## src/rtl/expr_tx_if.sv

```systemverilog
// Character stream channel between the expression transmitter and its consumer.
// Carries one ASCII character per valid/ready handshake.
interface expr_tx_if;
  logic [7:0] out;
  logic       out_valid;
  logic       out_ready;

  modport master (
    output out,
    output out_valid,
    input  out_ready
  );

  modport slave (
    input  out,
    input  out_valid,
    output out_ready
  );
endinterface

```

## src/rtl/expr_tx.sv

```systemverilog
// Expression stream transmitter: serialises a latched list of decimal operands
// and +/* operators as ASCII "d(op d)*", one character per accepted handshake.
module expr_tx #(
  parameter int unsigned MAX_TERMS = 4,
  parameter int unsigned TW        = $clog2(MAX_TERMS + 1)
) (
  input  logic                   clk,
  input  logic                   clr_n,
  input  logic                   start,
  input  logic [TW-1:0]          terms,
  input  logic [4*MAX_TERMS-1:0] digits,
  input  logic [MAX_TERMS-2:0]   ops,
  expr_tx_if.master              tx,
  output logic                   busy,
  output logic                   done,
  output logic                   err
);

  typedef enum logic [1:0] {
    IDLE,
    DIGIT,
    OP,
    DONE
  } state_t;

  localparam logic [7:0] CH_ZERO = 8'h30;
  localparam logic [7:0] CH_PLUS = 8'h2B;
  localparam logic [7:0] CH_MUL  = 8'h2A;

  state_t                 state;
  logic [TW-1:0]          idx;
  logic [TW-1:0]          terms_q;
  logic [4*MAX_TERMS-1:0] digits_q;
  logic [MAX_TERMS-2:0]   ops_q;

  logic                   legal;
  logic [3:0]             dig_next;
  logic                   op_cur;
  logic                   is_last;

  // Only digits below the requested operand count take part in the check.
  always_comb begin
    legal = 1'b1;
    if (terms == '0 || terms > TW'(MAX_TERMS))
      legal = 1'b0;
    for (int unsigned k = 0; k < MAX_TERMS; k++) begin
      if (TW'(k) < terms && digits[4*k +: 4] > 4'd9)
        legal = 1'b0;
    end
  end

  always_comb begin
    dig_next = '0;
    for (int unsigned k = 0; k < MAX_TERMS; k++) begin
      if (TW'(k) == idx + TW'(1))
        dig_next = digits_q[4*k +: 4];
    end
  end

  always_comb begin
    op_cur = 1'b0;
    for (int unsigned k = 0; k < MAX_TERMS - 1; k++) begin
      if (TW'(k) == idx)
        op_cur = ops_q[k];
    end
  end

  assign is_last = (idx == terms_q - TW'(1));

  // Outputs are registered alongside the state so that each one already
  // reflects the state being entered, giving Moore behaviour with no decode.
  always_ff @(posedge clk or negedge clr_n) begin
    if (!clr_n) begin
      state        <= IDLE;
      idx          <= '0;
      terms_q      <= '0;
      digits_q     <= '0;
      ops_q        <= '0;
      tx.out       <= '0;
      tx.out_valid <= 1'b0;
      busy         <= 1'b0;
      done         <= 1'b0;
      err          <= 1'b0;
    end else begin
      done <= 1'b0;
      err  <= 1'b0;
      case (state)
        IDLE: begin
          if (start) begin
            if (legal) begin
              terms_q      <= terms;
              digits_q     <= digits;
              ops_q        <= ops;
              idx          <= '0;
              state        <= DIGIT;
              tx.out       <= CH_ZERO + {4'h0, digits[3:0]};
              tx.out_valid <= 1'b1;
              busy         <= 1'b1;
            end else begin
              err <= 1'b1;
            end
          end
        end

        DIGIT: begin
          if (tx.out_ready) begin
            if (is_last) begin
              state        <= DONE;
              tx.out       <= '0;
              tx.out_valid <= 1'b0;
              done         <= 1'b1;
            end else begin
              state  <= OP;
              tx.out <= op_cur ? CH_MUL : CH_PLUS;
            end
          end
        end

        OP: begin
          if (tx.out_ready) begin
            idx    <= idx + TW'(1);
            state  <= DIGIT;
            tx.out <= CH_ZERO + {4'h0, dig_next};
          end
        end

        DONE: begin
          state <= IDLE;
          busy  <= 1'b0;
        end

        default: begin
          state        <= IDLE;
          tx.out       <= '0;
          tx.out_valid <= 1'b0;
          busy         <= 1'b0;
        end
      endcase
    end
  end

endmodule

```

## src/flat_wrapper.sv

```systemverilog
// flat-port wrapper written by rule: the top's interface ports become plain ports
module expr_tx_flat 
#(
  parameter int unsigned MAX_TERMS = 4,
  parameter int unsigned TW        = $clog2(MAX_TERMS + 1)
)
  (clk, clr_n, start, terms, digits, ops, busy, done, err, tx_out, tx_out_valid, tx_out_ready);
  expr_tx_if tx_i ();
  input  logic clk;
  input  logic clr_n;
  input  logic start;
  input  logic [TW-1:0] terms;
  input  logic [4*MAX_TERMS-1:0] digits;
  input  logic [MAX_TERMS-2:0] ops;
  output logic busy;
  output logic done;
  output logic err;
  output wire logic [$bits(tx_i.out)-1:0] tx_out;
  output wire logic [$bits(tx_i.out_valid)-1:0] tx_out_valid;
  input wire logic [$bits(tx_i.out_ready)-1:0] tx_out_ready;
  assign tx_out = tx_i.out;
  assign tx_out_valid = tx_i.out_valid;
  assign tx_i.out_ready = tx_out_ready;
  expr_tx #(.MAX_TERMS(MAX_TERMS), .TW(TW)) u_core (.clk(clk), .clr_n(clr_n), .start(start), .terms(terms), .digits(digits), .ops(ops), .tx(tx_i), .busy(busy), .done(done), .err(err));
endmodule
```

## config.mk

```make
export PLATFORM = asap7
export DESIGN_NAME = expr_tx_flat
export DESIGN_NICKNAME = d
export VERILOG_FILES = /design/src/rtl/expr_tx_if.sv /design/src/rtl/expr_tx.sv /design/src/flat_wrapper.sv
export SDC_FILE = /design/constraint.sdc
export NUM_CORES = 1
export LEC_CHECK = 0
export ABC_AREA = 1
export BUFFER_PORTS_ARGS = -buffer_cell BUFx2_ASAP7_75t_R
export CAP_MARGIN = 20
export CELL_PAD_IN_SITES_DETAIL_PLACEMENT = 1
export CELL_PAD_IN_SITES_GLOBAL_PLACEMENT = 2
export CORE_MARGIN = 1
export CORE_UTILIZATION = 38
export CORNER = BC
export CTS_CLUSTER_SIZE = 28
export DETAILED_ROUTE_END_ITERATION = 16
export PLACE_DENSITY_LB_ADDON = 0.1
export SLEW_MARGIN = 20
export SYNTH_ARGS = -nofsm -noshare
export SYNTH_HDL_FRONTEND = slang
export SYNTH_SLANG_ARGS = --single-unit
export TNS_END_PERCENT = 5
```

## constraint.sdc

```tcl
# times in ps, capacitances in fF
create_clock -name clk -period 220 [get_ports clk]
set_input_delay 66 -clock clk [delete_from_list [all_inputs] [get_ports clk]]
set_output_delay 66 -clock clk [all_outputs]
set_load 5 [all_outputs]
```

==> load_flow_metrics.sql, run 1 <==
INSERT INTO impl_metrics (metric_group, metric, value, unit) VALUES
('cells_and_area', 'fin_area', '41.5', 'um2'),
('cells_and_area', 'fillers', '652', ''),
('worst_setup_path', 'r2r_setup_slack', '14', 'ps'),
('synthesis', 'yosys_register_bits', '37', ''),
('synthesis', 'synth_most_common_cell', 'NAND2x1_ASAP7_75t_R', ''),
('min_path', 'hp-class', 'reg2reg', ''),
('route', 'finalWirelength', '648', 'um'),
('cells_and_area', 'n_antenna_cell', '0', ''),
('place', 'pre_cts_setup_slack', '3.56', 'ps'),
('route', 'post-route-drc-count', '0', ''),
('global_routing', 'grt_pass1_vias', '2307', ''),
('clocking', 'clkTransAtPathRegs', '24', 'ps'),
('synthesis', 'synth_cell_type_count', '28', ''),
('clocking', 'worstSkewPairLatency', '38', 'ps'),
('worst_setup_path', 'timing.critical_path.slowest_cell_delay', '71', 'ps'),
('sta', 'hold_viol', '0', ''),
('power_and_ir_drop', 'p_sw', '0.605', 'mW'),
('place', 'finalWeightedCongestion', '0.548', ''),
('place', 'dpl.hpwl', '521', 'um'),
('synthesis', 'netlist_area', '34.6', 'um2'),
('route', 'detailedRoute.firstPassIterationCount', '2', ''),
('floorplanning', 'die_height', '11.5', 'um'),
('route', 'drt_first_iter_violations', '28', ''),
('floorplanning', 'std_cell_rows', '35', ''),
('sta', 'setup_violations', '0', ''),
('power_and_ir_drop', 'power.density', '34000', 'nW/um2'),
('power_and_ir_drop', 'pwr-share-comb', '54.2', '%'),
('route', 'num_vias', '2285', ''),
('worst_setup_path', 'slowest_stage', 'DFFASRHQNx1_ASAP7_75t_R', ''),
('flow_run', 'max_cap_violations', '0', ''),
('synthesis', 'post_synth_most_frequent_cells', '60 x NAND2x1_ASAP7_75t_R, 37 x DFFASRHQNx1_ASAP7_75t_R, 36 x INVx1_ASAP7_75t_R', ''),
('route', 'wl_per_cell', '1.59', 'um'),
('route', 'ant_nets', '0', ''),
('place', 'port_buffers', '35', ''),
('power_and_ir_drop', 'ir_drop', '0.00593', 'V'),
('clocking', 'cts.root.buffer_cell', 'BUFx2_ASAP7_75t_R', ''),
('synthesis', 'syn_inst', '259', ''),
('floorplanning', 'initial_core_util', '38.5', '%'),
('power_and_ir_drop', 'internal-power', '0.805', 'mW'),
('synthesis', 'yosys_most_used_dff', 'DFFASRHQNx1_ASAP7_75t_R', ''),
('power_and_ir_drop', 'cellLeakagePower', '21.8', 'nW'),
('worst_setup_path', 'critical_path_peak_fanout', '7', ''),
('synthesis', 'synth-seq-area-share', '40.5', '%'),
('synthesis', 'synth_top_area_share', '40.5', '%'),
('sta', 'clock-skew-final', '2.98', 'ps'),
('sta', 'layout_worst_path_cycle_share', '93.8', '%'),
('clocking', 'cts_inserted_buffers', '5', ''),
('clocking', 'clkSinkCount', '37', ''),
('clocking', 'cts_post_setup_buffers_inserted', '0', ''),
('floorplanning', 'die_area', '133', 'um2'),
('global_routing', 'gr_usage_total', '6.52', '%'),
('floorplanning', 'io_pins', '38', ''),
('sta', 'fmax', '4850', 'MHz'),
('worst_setup_path', 'critical_path_start_type', 'register', ''),
('floorplanning', 'core_area', '89.8', 'um2'),
('worst_setup_path', 'cpLargestDelayFamily', 'flip-flops', ''),
('place', 'placed_cell_area', '40.9', 'um2'),
('synthesis', 'syn_avg_cell_area', '0.134', 'um2'),
('power_and_ir_drop', 'pwr-share-clk', '9.3', '%'),
('clocking', 'cts_tree', 'done', ''),
('worst_setup_path', 'startpoint_to_endpoint_class_of_the_critical_path', 'reg2reg', ''),
('worst_setup_path', 'cp.required', '246', 'ps'),
('sta', 'setup_ws', '13.7', 'ps'),
('global_routing', 'pin_count_of_the_biggest_net_entering_global_routing', '38', ''),
('clocking', 'post_cts.resized_instances', '0', ''),
('outcome', 'run_status', 'finished, final reports clean', ''),
('sta', 'fin_setup_tns', '0', 'ps'),
('cells_and_area', 'finish.net_count', '363', ''),
('clocking', 'clock_tree.htree_level_count', '2', ''),
('sta', 'tightestPinTransition', '141', 'ps'),
('sta', 'finalWorstPathRequiredPeriod', '206', 'ps');
## registers in the layout (all words and copies together), names as in the netlist
name                 cells
u_core.tx.out            6
u_core.err               1
u_core.idx               3
u_core.digits_q         16
u_core.busy              1
u_core.done              1
u_core.tx.out_valid      1
u_core.ops_q             3
u_core.state             2
u_core.terms_q           3
## layer usage
| metal | up-vias | track usage [%] | share of wire, % |
|---|---|---|---|
| M2 | 1278 | 15.3 | 44 |
| M7 | - | 0 | 0 |
| M5 | 0 | 2.29 | 3.5 |
| M3 | 70 | 12.5 | 47 |
| M6 | 0 | 0 | 0 |
| M4 | 22 | 1.85 | 4.6 |
| M1 | 915 | - | - |
## power groups by stage
| stage | combinational (mW) | clock [mW] | sequential (mW) |
|---|---|---|---|
| floorplan | 0.682 | 0 | 0.493 |
| global placement | 0.766 | 0 | 0.525 |
| detailed placement | 0.772 | 0 | 0.524 |
| CTS | 0.773 | 0.135 | 0.517 |
| global route | 0.810 | 0.142 | 0.524 |
| finish | 0.765 | 0.131 | 0.515 |
## cell families after synthesis
family | share of synthesized area, %
and+or+nand+nor | 28.8
AOI/OAI and AO/OA | 18.7
buffers and inverters | 8.89
DFF | 40.5
xor gates and xnor gates | 2.78
other | 0.253
## final timing paths
path / startpoint / to / depth (start not counted)
max: u_core.state[0] / u_core.tx.out[2] / 5
max reg2reg: u_core.state[0] / u_core.tx.out[2] / 5
min: u_core.tx.out[4] / u_core.tx.out[4] / 1
max in group asynchronous: clr_n / u_core.idx[0] / 1
min in group asynchronous: clr_n / u_core.done / 1
min reg2reg: u_core.tx.out[4] / u_core.tx.out[4] / 1
## layout make-up
class	count	area [um2]	share of cell area, %
Multi-Input combinational cell	167	17.4	42.0
Sequential cell	37	14.0	33.8
Timing Repair Buffer	45	3.66	8.83
Tap cell	70	2.04	4.92
Inverter	42	2.01	4.85
Tie cell	39	1.71	4.12
Clock buffer	8	0.583	1.41
## stage by stage
step	power, mW	hold WS (ps)	utilization (%)	cells
after floorplan	1.18	37.0	-	296
after global placement	1.29	38.0	45.5	400
after detailed placement	1.30	38.6	45.5	400
after CTS	1.42	37.5	46.2	408
after global routing	1.48	35.5	46.2	408
final	1.41	38.3	46.2	408
## cell usage in the layout (no fill, tap or decap)
cell	count
INVx5_ASAP7_75t_R	2
DFFASRHQNx1_ASAP7_75t_R	37
NOR2x2_ASAP7_75t_R	3
AO21x1_ASAP7_75t_R	2
NOR3x1_ASAP7_75t_R	1
AND3x1_ASAP7_75t_R	5
OAI21x1_ASAP7_75t_R	19
AOI21x1_ASAP7_75t_R	7
BUFx2_ASAP7_75t_R	43
AND2x2_ASAP7_75t_R	7
XNOR2x2_ASAP7_75t_R	2
NAND2x2_ASAP7_75t_R	1
NOR2x1_ASAP7_75t_R	17
INVx2_ASAP7_75t_R	4
TIELOx1_ASAP7_75t_R	2
BUFx3_ASAP7_75t_R	6
NAND2x1_ASAP7_75t_R	60
AOI22x1_ASAP7_75t_R	5
NAND3x2_ASAP7_75t_R	1
OR4x1_ASAP7_75t_R	1
AO21x2_ASAP7_75t_R	2
INVx1_ASAP7_75t_R	36
XOR2x2_ASAP7_75t_R	4
OA21x2_ASAP7_75t_R	23
BUFx6f_ASAP7_75t_R	4
OR2x2_ASAP7_75t_R	1
TIEHIx1_ASAP7_75t_R	37
NAND3x1_ASAP7_75t_R	6
No activity file was read; power rests on OpenSTA's default activity.
==> run 2, diff against run 1 <==
--- a/config.mk
+++ b/config.mk
@@ -13,6 +13,7 @@
 export CORE_MARGIN = 1
 export CORE_UTILIZATION = 38
 export CORNER = BC
+export CTS_BUF_LIST = BUFx8_ASAP7_75t_R BUFx16f_ASAP7_75t_R
 export CTS_CLUSTER_SIZE = 28
 export DETAILED_ROUTE_END_ITERATION = 16
 export PLACE_DENSITY_LB_ADDON = 0.1
==> constraint.sdc (replaced) <==
# times in ps, capacitances in fF
create_clock -name clk -period 210 [get_ports clk]
set_input_delay 63 -clock clk [delete_from_list [all_inputs] [get_ports clk]]
set_output_delay 63 -clock clk [all_outputs]
set_load 5 [all_outputs]
==> run 2 against run 1 <==
Combinational power increased by 6.9%. Worst setup slack got worse by 4.4 ps. Final cell count grew 0.49%. Highest routed layer unchanged. Largest cell class unchanged. Sequential share of layout area fell by 0.62 points. Global-route usage is 0.17 points lower. Critical endpoint unchanged.
==> load_flow_metrics.sql, run 2 (same netlist as run 1, synthesis figures left out) <==
INSERT INTO impl_metrics (metric_group, metric, value, unit) VALUES
('floorplanning', 'die_height', '11.5', 'um'),
('floorplanning', 'die_area', '133', 'um2'),
('power_and_ir_drop', 'ir_drop', '0.00739', 'V'),
('floorplanning', 'std_cell_rows', '35', ''),
('route', 'ant_nets', '0', ''),
('cells_and_area', 'layout_overhead_on_the_synthesized_area', '22.0', '%'),
('floorplanning', 'die_width', '11.5', 'um'),
('min_path', 'hold_path_startpoint', 'u_core.tx.out[4]', ''),
('sta', 'tightestPinTransition', '127', 'ps'),
('worst_setup_path', 'startpoint_of_the_worst_register_to_register_path', 'u_core.state[0]', ''),
('clocking', 'cts_post_setup_buffers_inserted', '0', ''),
('cells_and_area', 'max_reg_flops', '16', ''),
('route', 'wl_per_cell', '1.56', 'um'),
('clocking', 'cts_tree', 'done', ''),
('power_and_ir_drop', 'cellLeakagePower', '22.7', 'nW'),
('cells_and_area', 'drive_gt1_share', '30.6', '%'),
('worst_setup_path', 'cpLargestDelayFamily', 'flip-flops', ''),
('cells_and_area', 'n_antenna_cell', '0', ''),
('cells_and_area', 'fin_area', '42.2', 'um2'),
('sta', 'finalWorstPathRequiredPeriod', '201', 'ps'),
('worst_setup_path', 'end_kind', 'register', ''),
('worst_setup_path', 'path_common_cell', 'OAI21x1_ASAP7_75t_R', ''),
('place', 'pre_cts_setup_slack', '-2.73', 'ps'),
('min_path', 'hp-class', 'reg2reg', ''),
('clocking', 'ctsHoldBuffers', '0', ''),
('sta', 'timing.slew.headroom', '60.2', '%'),
('clocking', 'clkTransAtPathRegs', '12', 'ps'),
('worst_setup_path', 'timing.critical_path.slowest_cell_delay', '65', 'ps'),
('route', 'post-route-drc-count', '0', ''),
('floorplanning', 'initial_core_util', '38.5', '%'),
('sta', 'final_max_slew_viol_count', '0', ''),
('cells_and_area', 'layout.area.seq', '14.0', 'um2'),
('clocking', 'worstSkewPairLatency', '36', 'ps'),
('worst_setup_path', 'slowest_stage', 'DFFASRHQNx1_ASAP7_75t_R', ''),
('clocking', 'cts.root.buffer_cell', 'BUFx8_ASAP7_75t_R', ''),
('clocking', 'post_cts.resized_instances', '0', ''),
('global_routing', 'pin_count_of_the_biggest_net_entering_global_routing', '38', ''),
('global_routing', 'first_pass_grt_wire_length', '1.08', 'mm'),
('route', 'viasPerCell', '5.50', ''),
('clocking', 'cts_inserted_buffers', '5', ''),
('power_and_ir_drop', 'power.total', '1.57', 'mW'),
('floorplanning', 'io_pins', '38', ''),
('route', 'drt_first_iter_violations', '35', ''),
('place', 'finalWeightedCongestion', '0.549', ''),
('clocking', 'clkSinkCount', '37', ''),
('route', 'detailedRoute.firstPassIterationCount', '3', ''),
('global_routing', 'gr_usage_total', '6.35', '%'),
('place', 'dpl.hpwl', '520', 'um'),
('worst_setup_path', 'timing.critical_path.arrival', '223', 'ps'),
('sta', 'hold_viol', '0', ''),
('floorplanning', 'core_area', '89.8', 'um2'),
('worst_setup_path', 'crit_buf_inv', '1', ''),
('cells_and_area', 'finish.net_count', '366', ''),
('flow_run', 'max_cap_violations', '0', ''),
('cells_and_area', 'layout.cells.most_common_list', '60 x NAND2x1_ASAP7_75t_R, 37 x INVx1_ASAP7_75t_R, 37 x DFFASRHQNx1_ASAP7_75t_R, 37 x TIEHIx1_ASAP7_75t_R, 35 x BUFx2_ASAP7_75t_R', ''),
('sta', 'fin_setup_tns', '0', 'ps'),
('worst_setup_path', 'critical_path_peak_fanout', '7', ''),
('cells_and_area', 'multi_input_gate_area_in_the_final_layout', '17.4', 'um2'),
('power_and_ir_drop', 'power.density', '37200', 'nW/um2'),
('route', 'finalWirelength', '641', 'um'),
('cells_and_area', 'biggestRegsByFlops', 'u_core.digits_q: 16 flops, u_core.tx.out: 6 flops', ''),
('place', 'placed_cell_area', '41.1', 'um2'),
('sta', 'fmax', '4980', 'MHz'),
('global_routing', 'globalRoute.totalOverflow', '0', ''),
('sta', 'setup_violations', '0', ''),
('worst_setup_path', 'critical_path_start_type', 'register', ''),
('sta', 'rsz0062_at_grt', 'false', ''),
('cells_and_area', 'utilization', '47.0', '%'),
('route', 'num_vias', '2254', ''),
('cells_and_area', 'largest_register', 'u_core.digits_q', ''),
('sta', 'layout_worst_path_cycle_share', '95.6', '%'),
('worst_setup_path', 'startpoint_to_endpoint_class_of_the_critical_path', 'reg2reg', ''),
('place', 'port_buffers', '35', ''),
('worst_setup_path', 'crit_path_cell_trace', 'AND3x1 -> INVx1 -> OAI21x1 -> OAI21x1 -> NAND2x1', ''),
('cells_and_area', 'layout_commonest_cell', 'NAND2x1_ASAP7_75t_R', ''),
('outcome', 'run_status', 'finished, final reports clean', ''),
('sta', 'clock-skew-final', '1.61', 'ps'),
('global_routing', 'grt_pass1_vias', '2334', ''),
('worst_setup_path', 'crit_start', 'u_core.state[0]', ''),
('worst_setup_path', 'cp.required', '232', 'ps'),
('sta', 'setup_ws', '9.31', 'ps'),
('clocking', 'clock_tree.buffer_depth', '2', ''),
('cells_and_area', 'fillers', '634', ''),
('clocking', 'clock_tree.htree_level_count', '2', '');
[run 2: worst paths after layout]
| path | end | slack [ps] | cells after the start |
|---|---|---|---|
| min in group asynchronous | u_core.tx.out_valid | 47 | 1 |
| setup reg to reg | u_core.tx.out[2] | 9 | 5 |
| hold reg to reg | u_core.tx.out[4] | 38 | 1 |
| hold / removal | u_core.tx.out[4] | 38 | 1 |
| max in group asynchronous | u_core.idx[0] | 136 | 1 |
| setup / recovery | u_core.tx.out[2] | 9 | 5 |
[run 2: routing by layer]
| layer | vias to the layer above | routed length, um | part of all wire [%] | GRT usage (%) |
|---|---|---|---|---|
| M7 | - | 0 | 0 | 0 |
| M2 | 1252 | 284 | 44 | 14.8 |
| M6 | 0 | 0 | 0 | 0 |
| M3 | 62 | 304 | 47 | 12.3 |
| M4 | 20 | 30 | 4.7 | 1.91 |
| M5 | 0 | 22 | 3.4 | 2.07 |
| M1 | 920 | - | - | - |
[run 2: area by class of cell]
type,count,area share [%]
multi-input combinational,167,41.3
sequential,37,33.2
timing repair buffer,48,9.29
tap,70,4.83
inverter,42,4.77
tie,39,4.04
clock buffer,6,2.49
clock inverter,1,0.104
[run 2: through the flow]
| step | hold slack, ps | std cells |
|---|---|---|
| global route | 39.1 | 410 |
| CTS | 38.6 | 410 |
| finish | 38.1 | 410 |
| detailed placement | 38.4 | 403 |
| global placement | 38.0 | 403 |
| floorplan | 37.0 | 296 |
[run 2: report_power, final]
group / total, mW / internal (mW) / switching, mW
Clock: 0.220 / 0.130 / 0.0902
Sequential: 0.531 / 0.436 / 0.0954
Combinational: 0.818 / 0.365 / 0.453
==> run 3, diff against run 2 <==
--- a/config.mk
+++ b/config.mk
@@ -10,6 +10,7 @@
 export CAP_MARGIN = 20
 export CELL_PAD_IN_SITES_DETAIL_PLACEMENT = 1
 export CELL_PAD_IN_SITES_GLOBAL_PLACEMENT = 2
+export CORE_ASPECT_RATIO = 0.7
 export CORE_MARGIN = 1
 export CORE_UTILIZATION = 38
 export CORNER = BC
==> run 3 against run 2 <==
Combinational power fell by 1%. Final area down 0.93%. Wire length up 6.9%. Count of clock-buffer cells in the layout stayed put. Critical endpoint is now u_core.idx[1].
==> load_flow_metrics.sql, run 3 (same netlist as run 1, synthesis figures left out) <==
INSERT INTO impl_metrics (metric_group, metric, value, unit) VALUES
('outcome', 'run_status', 'finished, final reports clean', ''),
('place', 'pre_cts_setup_slack', '-2.85', 'ps'),
('cells_and_area', 'finish.net_count', '366', ''),
('power_and_ir_drop', 'seqPwrFrac', '34.2', '%'),
('clocking', 'cts_inserted_buffers', '5', ''),
('worst_setup_path', 'startpoint_to_endpoint_class_of_the_critical_path', 'reg2reg', ''),
('sta', 'finalWorstPathRequiredPeriod', '196', 'ps'),
('sta', 'rsz0062_at_grt', 'false', ''),
('worst_setup_path', 'end_kind', 'register', ''),
('worst_setup_path', 'critical_path_peak_fanout', '6', ''),
('min_path', 'hp-class', 'reg2reg', ''),
('min_path', 'worst_hold_depth', '1', ''),
('clocking', 'cts.root.buffer_cell', 'BUFx8_ASAP7_75t_R', ''),
('sta', 'final_max_slew_viol_count', '0', ''),
('worst_setup_path', 'cp.required', '233', 'ps'),
('clocking', 'cts_post_setup_buffers_inserted', '0', ''),
('place', 'post-place-cells', '391', ''),
('route', 'post-route-drc-count', '0', ''),
('cells_and_area', 'layout_commonest_cell', 'NAND2x1_ASAP7_75t_R', ''),
('cells_and_area', 'layout_overhead_on_the_synthesized_area', '20.9', '%'),
('clocking', 'ctsHoldBuffers', '0', ''),
('floorplanning', 'die_height', '9.99', 'um'),
('clocking', 'clock_tree.htree_level_count', '2', ''),
('power_and_ir_drop', 'pwr-share-clk', '14.5', '%'),
('cells_and_area', 'largest_register', 'u_core.digits_q', ''),
('cells_and_area', 'layout.cells.non_filler', '399', ''),
('floorplanning', 'io_pins', '38', ''),
('power_and_ir_drop', 'pwr-share-comb', '51.2', '%'),
('sta', 'clock-skew-final', '1.76', 'ps'),
('global_routing', 'first_pass_grt_wire_length', '1.12', 'mm'),
('floorplanning', 'initial_core_util', '39.0', '%'),
('power_and_ir_drop', 'ir_drop', '0.00614', 'V'),
('sta', 'hold_viol', '0', ''),
('global_routing', 'globalRoute.totalOverflow', '0', ''),
('cells_and_area', 'drive_gt1_share', '30.8', '%'),
('sta', 'setup_violations', '0', ''),
('route', 'wl_per_cell', '1.72', 'um'),
('clocking', 'clkTransAtPathRegs', '12', 'ps'),
('sta', 'layout_worst_path_cycle_share', '93.6', '%'),
('cells_and_area', 'utilization', '47.1', '%'),
('clocking', 'post_cts.resized_instances', '0', ''),
('global_routing', 'gr_usage_total', '6.85', '%'),
('clocking', 'worstSkewPairLatency', '37', 'ps'),
('power_and_ir_drop', 'internal-power', '0.929', 'mW'),
('sta', 'setup_ws', '13.5', 'ps'),
('power_and_ir_drop', 'cellLeakagePower', '22.5', 'nW'),
('sta', 'tightestPinTransition', '129', 'ps'),
('cells_and_area', 'max_reg_flops', '16', ''),
('route', 'detailedRoute.firstPassIterationCount', '2', ''),
('power_and_ir_drop', 'p_sw', '0.652', 'mW'),
('cells_and_area', 'biggestRegsByFlops', 'u_core.digits_q: 16 flops, u_core.tx.out: 6 flops', ''),
('global_routing', 'pin_count_of_the_biggest_net_entering_global_routing', '38', ''),
('floorplanning', 'std_cell_rows', '29', ''),
('route', 'ant_nets', '0', ''),
('power_and_ir_drop', 'switching_share', '41.2', '%'),
('route', 'viasPerCell', '5.88', ''),
('sta', 'fmax', '5090', 'MHz'),
('worst_setup_path', 'timing.critical_path.arrival', '220', 'ps'),
('place', 'dpl.hpwl', '556', 'um'),
('clocking', 'clock_tree.buffer_depth', '2', ''),
('route', 'finalWirelength', '685', 'um'),
('route', 'num_vias', '2345', ''),
('cells_and_area', 'layout.cells.most_common_list', '60 x NAND2x1_ASAP7_75t_R, 37 x INVx1_ASAP7_75t_R, 37 x DFFASRHQNx1_ASAP7_75t_R, 37 x TIEHIx1_ASAP7_75t_R, 35 x BUFx2_ASAP7_75t_R', ''),
('worst_setup_path', 'critical_path_start_type', 'register', ''),
('cells_and_area', 'layout.area.seq', '14.0', 'um2'),
('cells_and_area', 'multi_input_gate_area_in_the_final_layout', '17.4', 'um2'),
('floorplanning', 'die_area', '134', 'um2'),
('place', 'placed_cell_area', '40.7', 'um2'),
('clocking', 'cts_tree', 'done', ''),
('cells_and_area', 'n_antenna_cell', '0', ''),
('place', 'finalWeightedCongestion', '0.531', ''),
('power_and_ir_drop', 'power.total', '1.58', 'mW'),
('flow_run', 'max_cap_violations', '0', ''),
('place', 'port_buffers', '35', ''),
('cells_and_area', 'fillers', '619', ''),
('route', 'drt_first_iter_violations', '28', ''),
('clocking', 'clkSinkCount', '37', ''),
('floorplanning', 'die_width', '13.4', 'um'),
('sta', 'timing.slew.headroom', '59.8', '%'),
('power_and_ir_drop', 'power.density', '37800', 'nW/um2'),
('global_routing', 'grt_pass1_vias', '2271', ''),
('worst_setup_path', 'r2r.worst_path.cells', '8', ''),
('floorplanning', 'core_area', '88.8', 'um2'),
('cells_and_area', 'fin_area', '41.8', 'um2');
## run 3: cell types whose count changed in the layout (fill, tap and decap cells not counted)
cell                before  now
BUFx3_ASAP7_75t_R        9   11
BUFx6f_ASAP7_75t_R       4    2
INVx3_ASAP7_75t_R        0    1
## run 3: routing by layer
layer	up-vias	track usage, %	wire length (um)	share of wire, %
M6	0	0	0	0
M3	83	12.3	297	43
M4	27	2.42	41	6.0
M2	1314	16.5	322	47
M1	921	-	-	-
M7	-	0	0	0
M5	0	2.40	24	3.5
## run 3: cell type report
class                           instances  area share (%)
Multi-Input combinational cell        167            41.7
Sequential cell                        37            33.5
Timing Repair Buffer                   48            9.10
Inverter                               42            4.81
Tie cell                               39            4.08
Tap cell                               58            4.04
Clock buffer                            6            2.51
Clock inverter                          2           0.279
## run 3: through the flow
stage	setup TNS [ps]	hold WS (ps)
4_1_cts	0	38.9
2_1_floorplan	0	37.0
6_report	0	39.0
3_3_place_gp	-3.04	38.6
5_1_grt	0	38.4
3_5_place_dp	-9.31	38.7
## run 3: critical path, cell delays in order, from the launching register on
cell	delay, ps
DFFASRHQNx1_ASAP7_75t_R	65
AND2x2_ASAP7_75t_R	29
INVx2_ASAP7_75t_R	10
NOR2x1_ASAP7_75t_R	9
NOR2x1_ASAP7_75t_R	11
NAND2x1_ASAP7_75t_R	15
NOR2x1_ASAP7_75t_R	19
INVx2_ASAP7_75t_R	14
OAI21x1_ASAP7_75t_R	10
## run 3: power groups by stage
stage	Sequential, mW	Combinational [mW]	Clock [mW]
final	0.541	0.809	0.230
after global routing	0.551	0.849	0.244
after CTS	0.543	0.816	0.234
after detailed placement	0.548	0.814	0
after global placement	0.549	0.808	0
after floorplan	0.517	0.714	0
## run 3: worst paths after layout
| check | slack (ps) | endpoint | from |
|---|---|---|---|
| max in group asynchronous | 135 | u_core.ops_q[1] | clr_n |
| min reg2reg | 39 | u_core.tx.out[4] | u_core.tx.out[4] |
| max reg2reg | 14 | u_core.idx[1] | u_core.state[0] |
| max | 14 | u_core.idx[1] | u_core.state[0] |
| min in group asynchronous | 48 | u_core.tx.out[3] | clr_n |
| min | 39 | u_core.tx.out[4] | u_core.tx.out[4] |
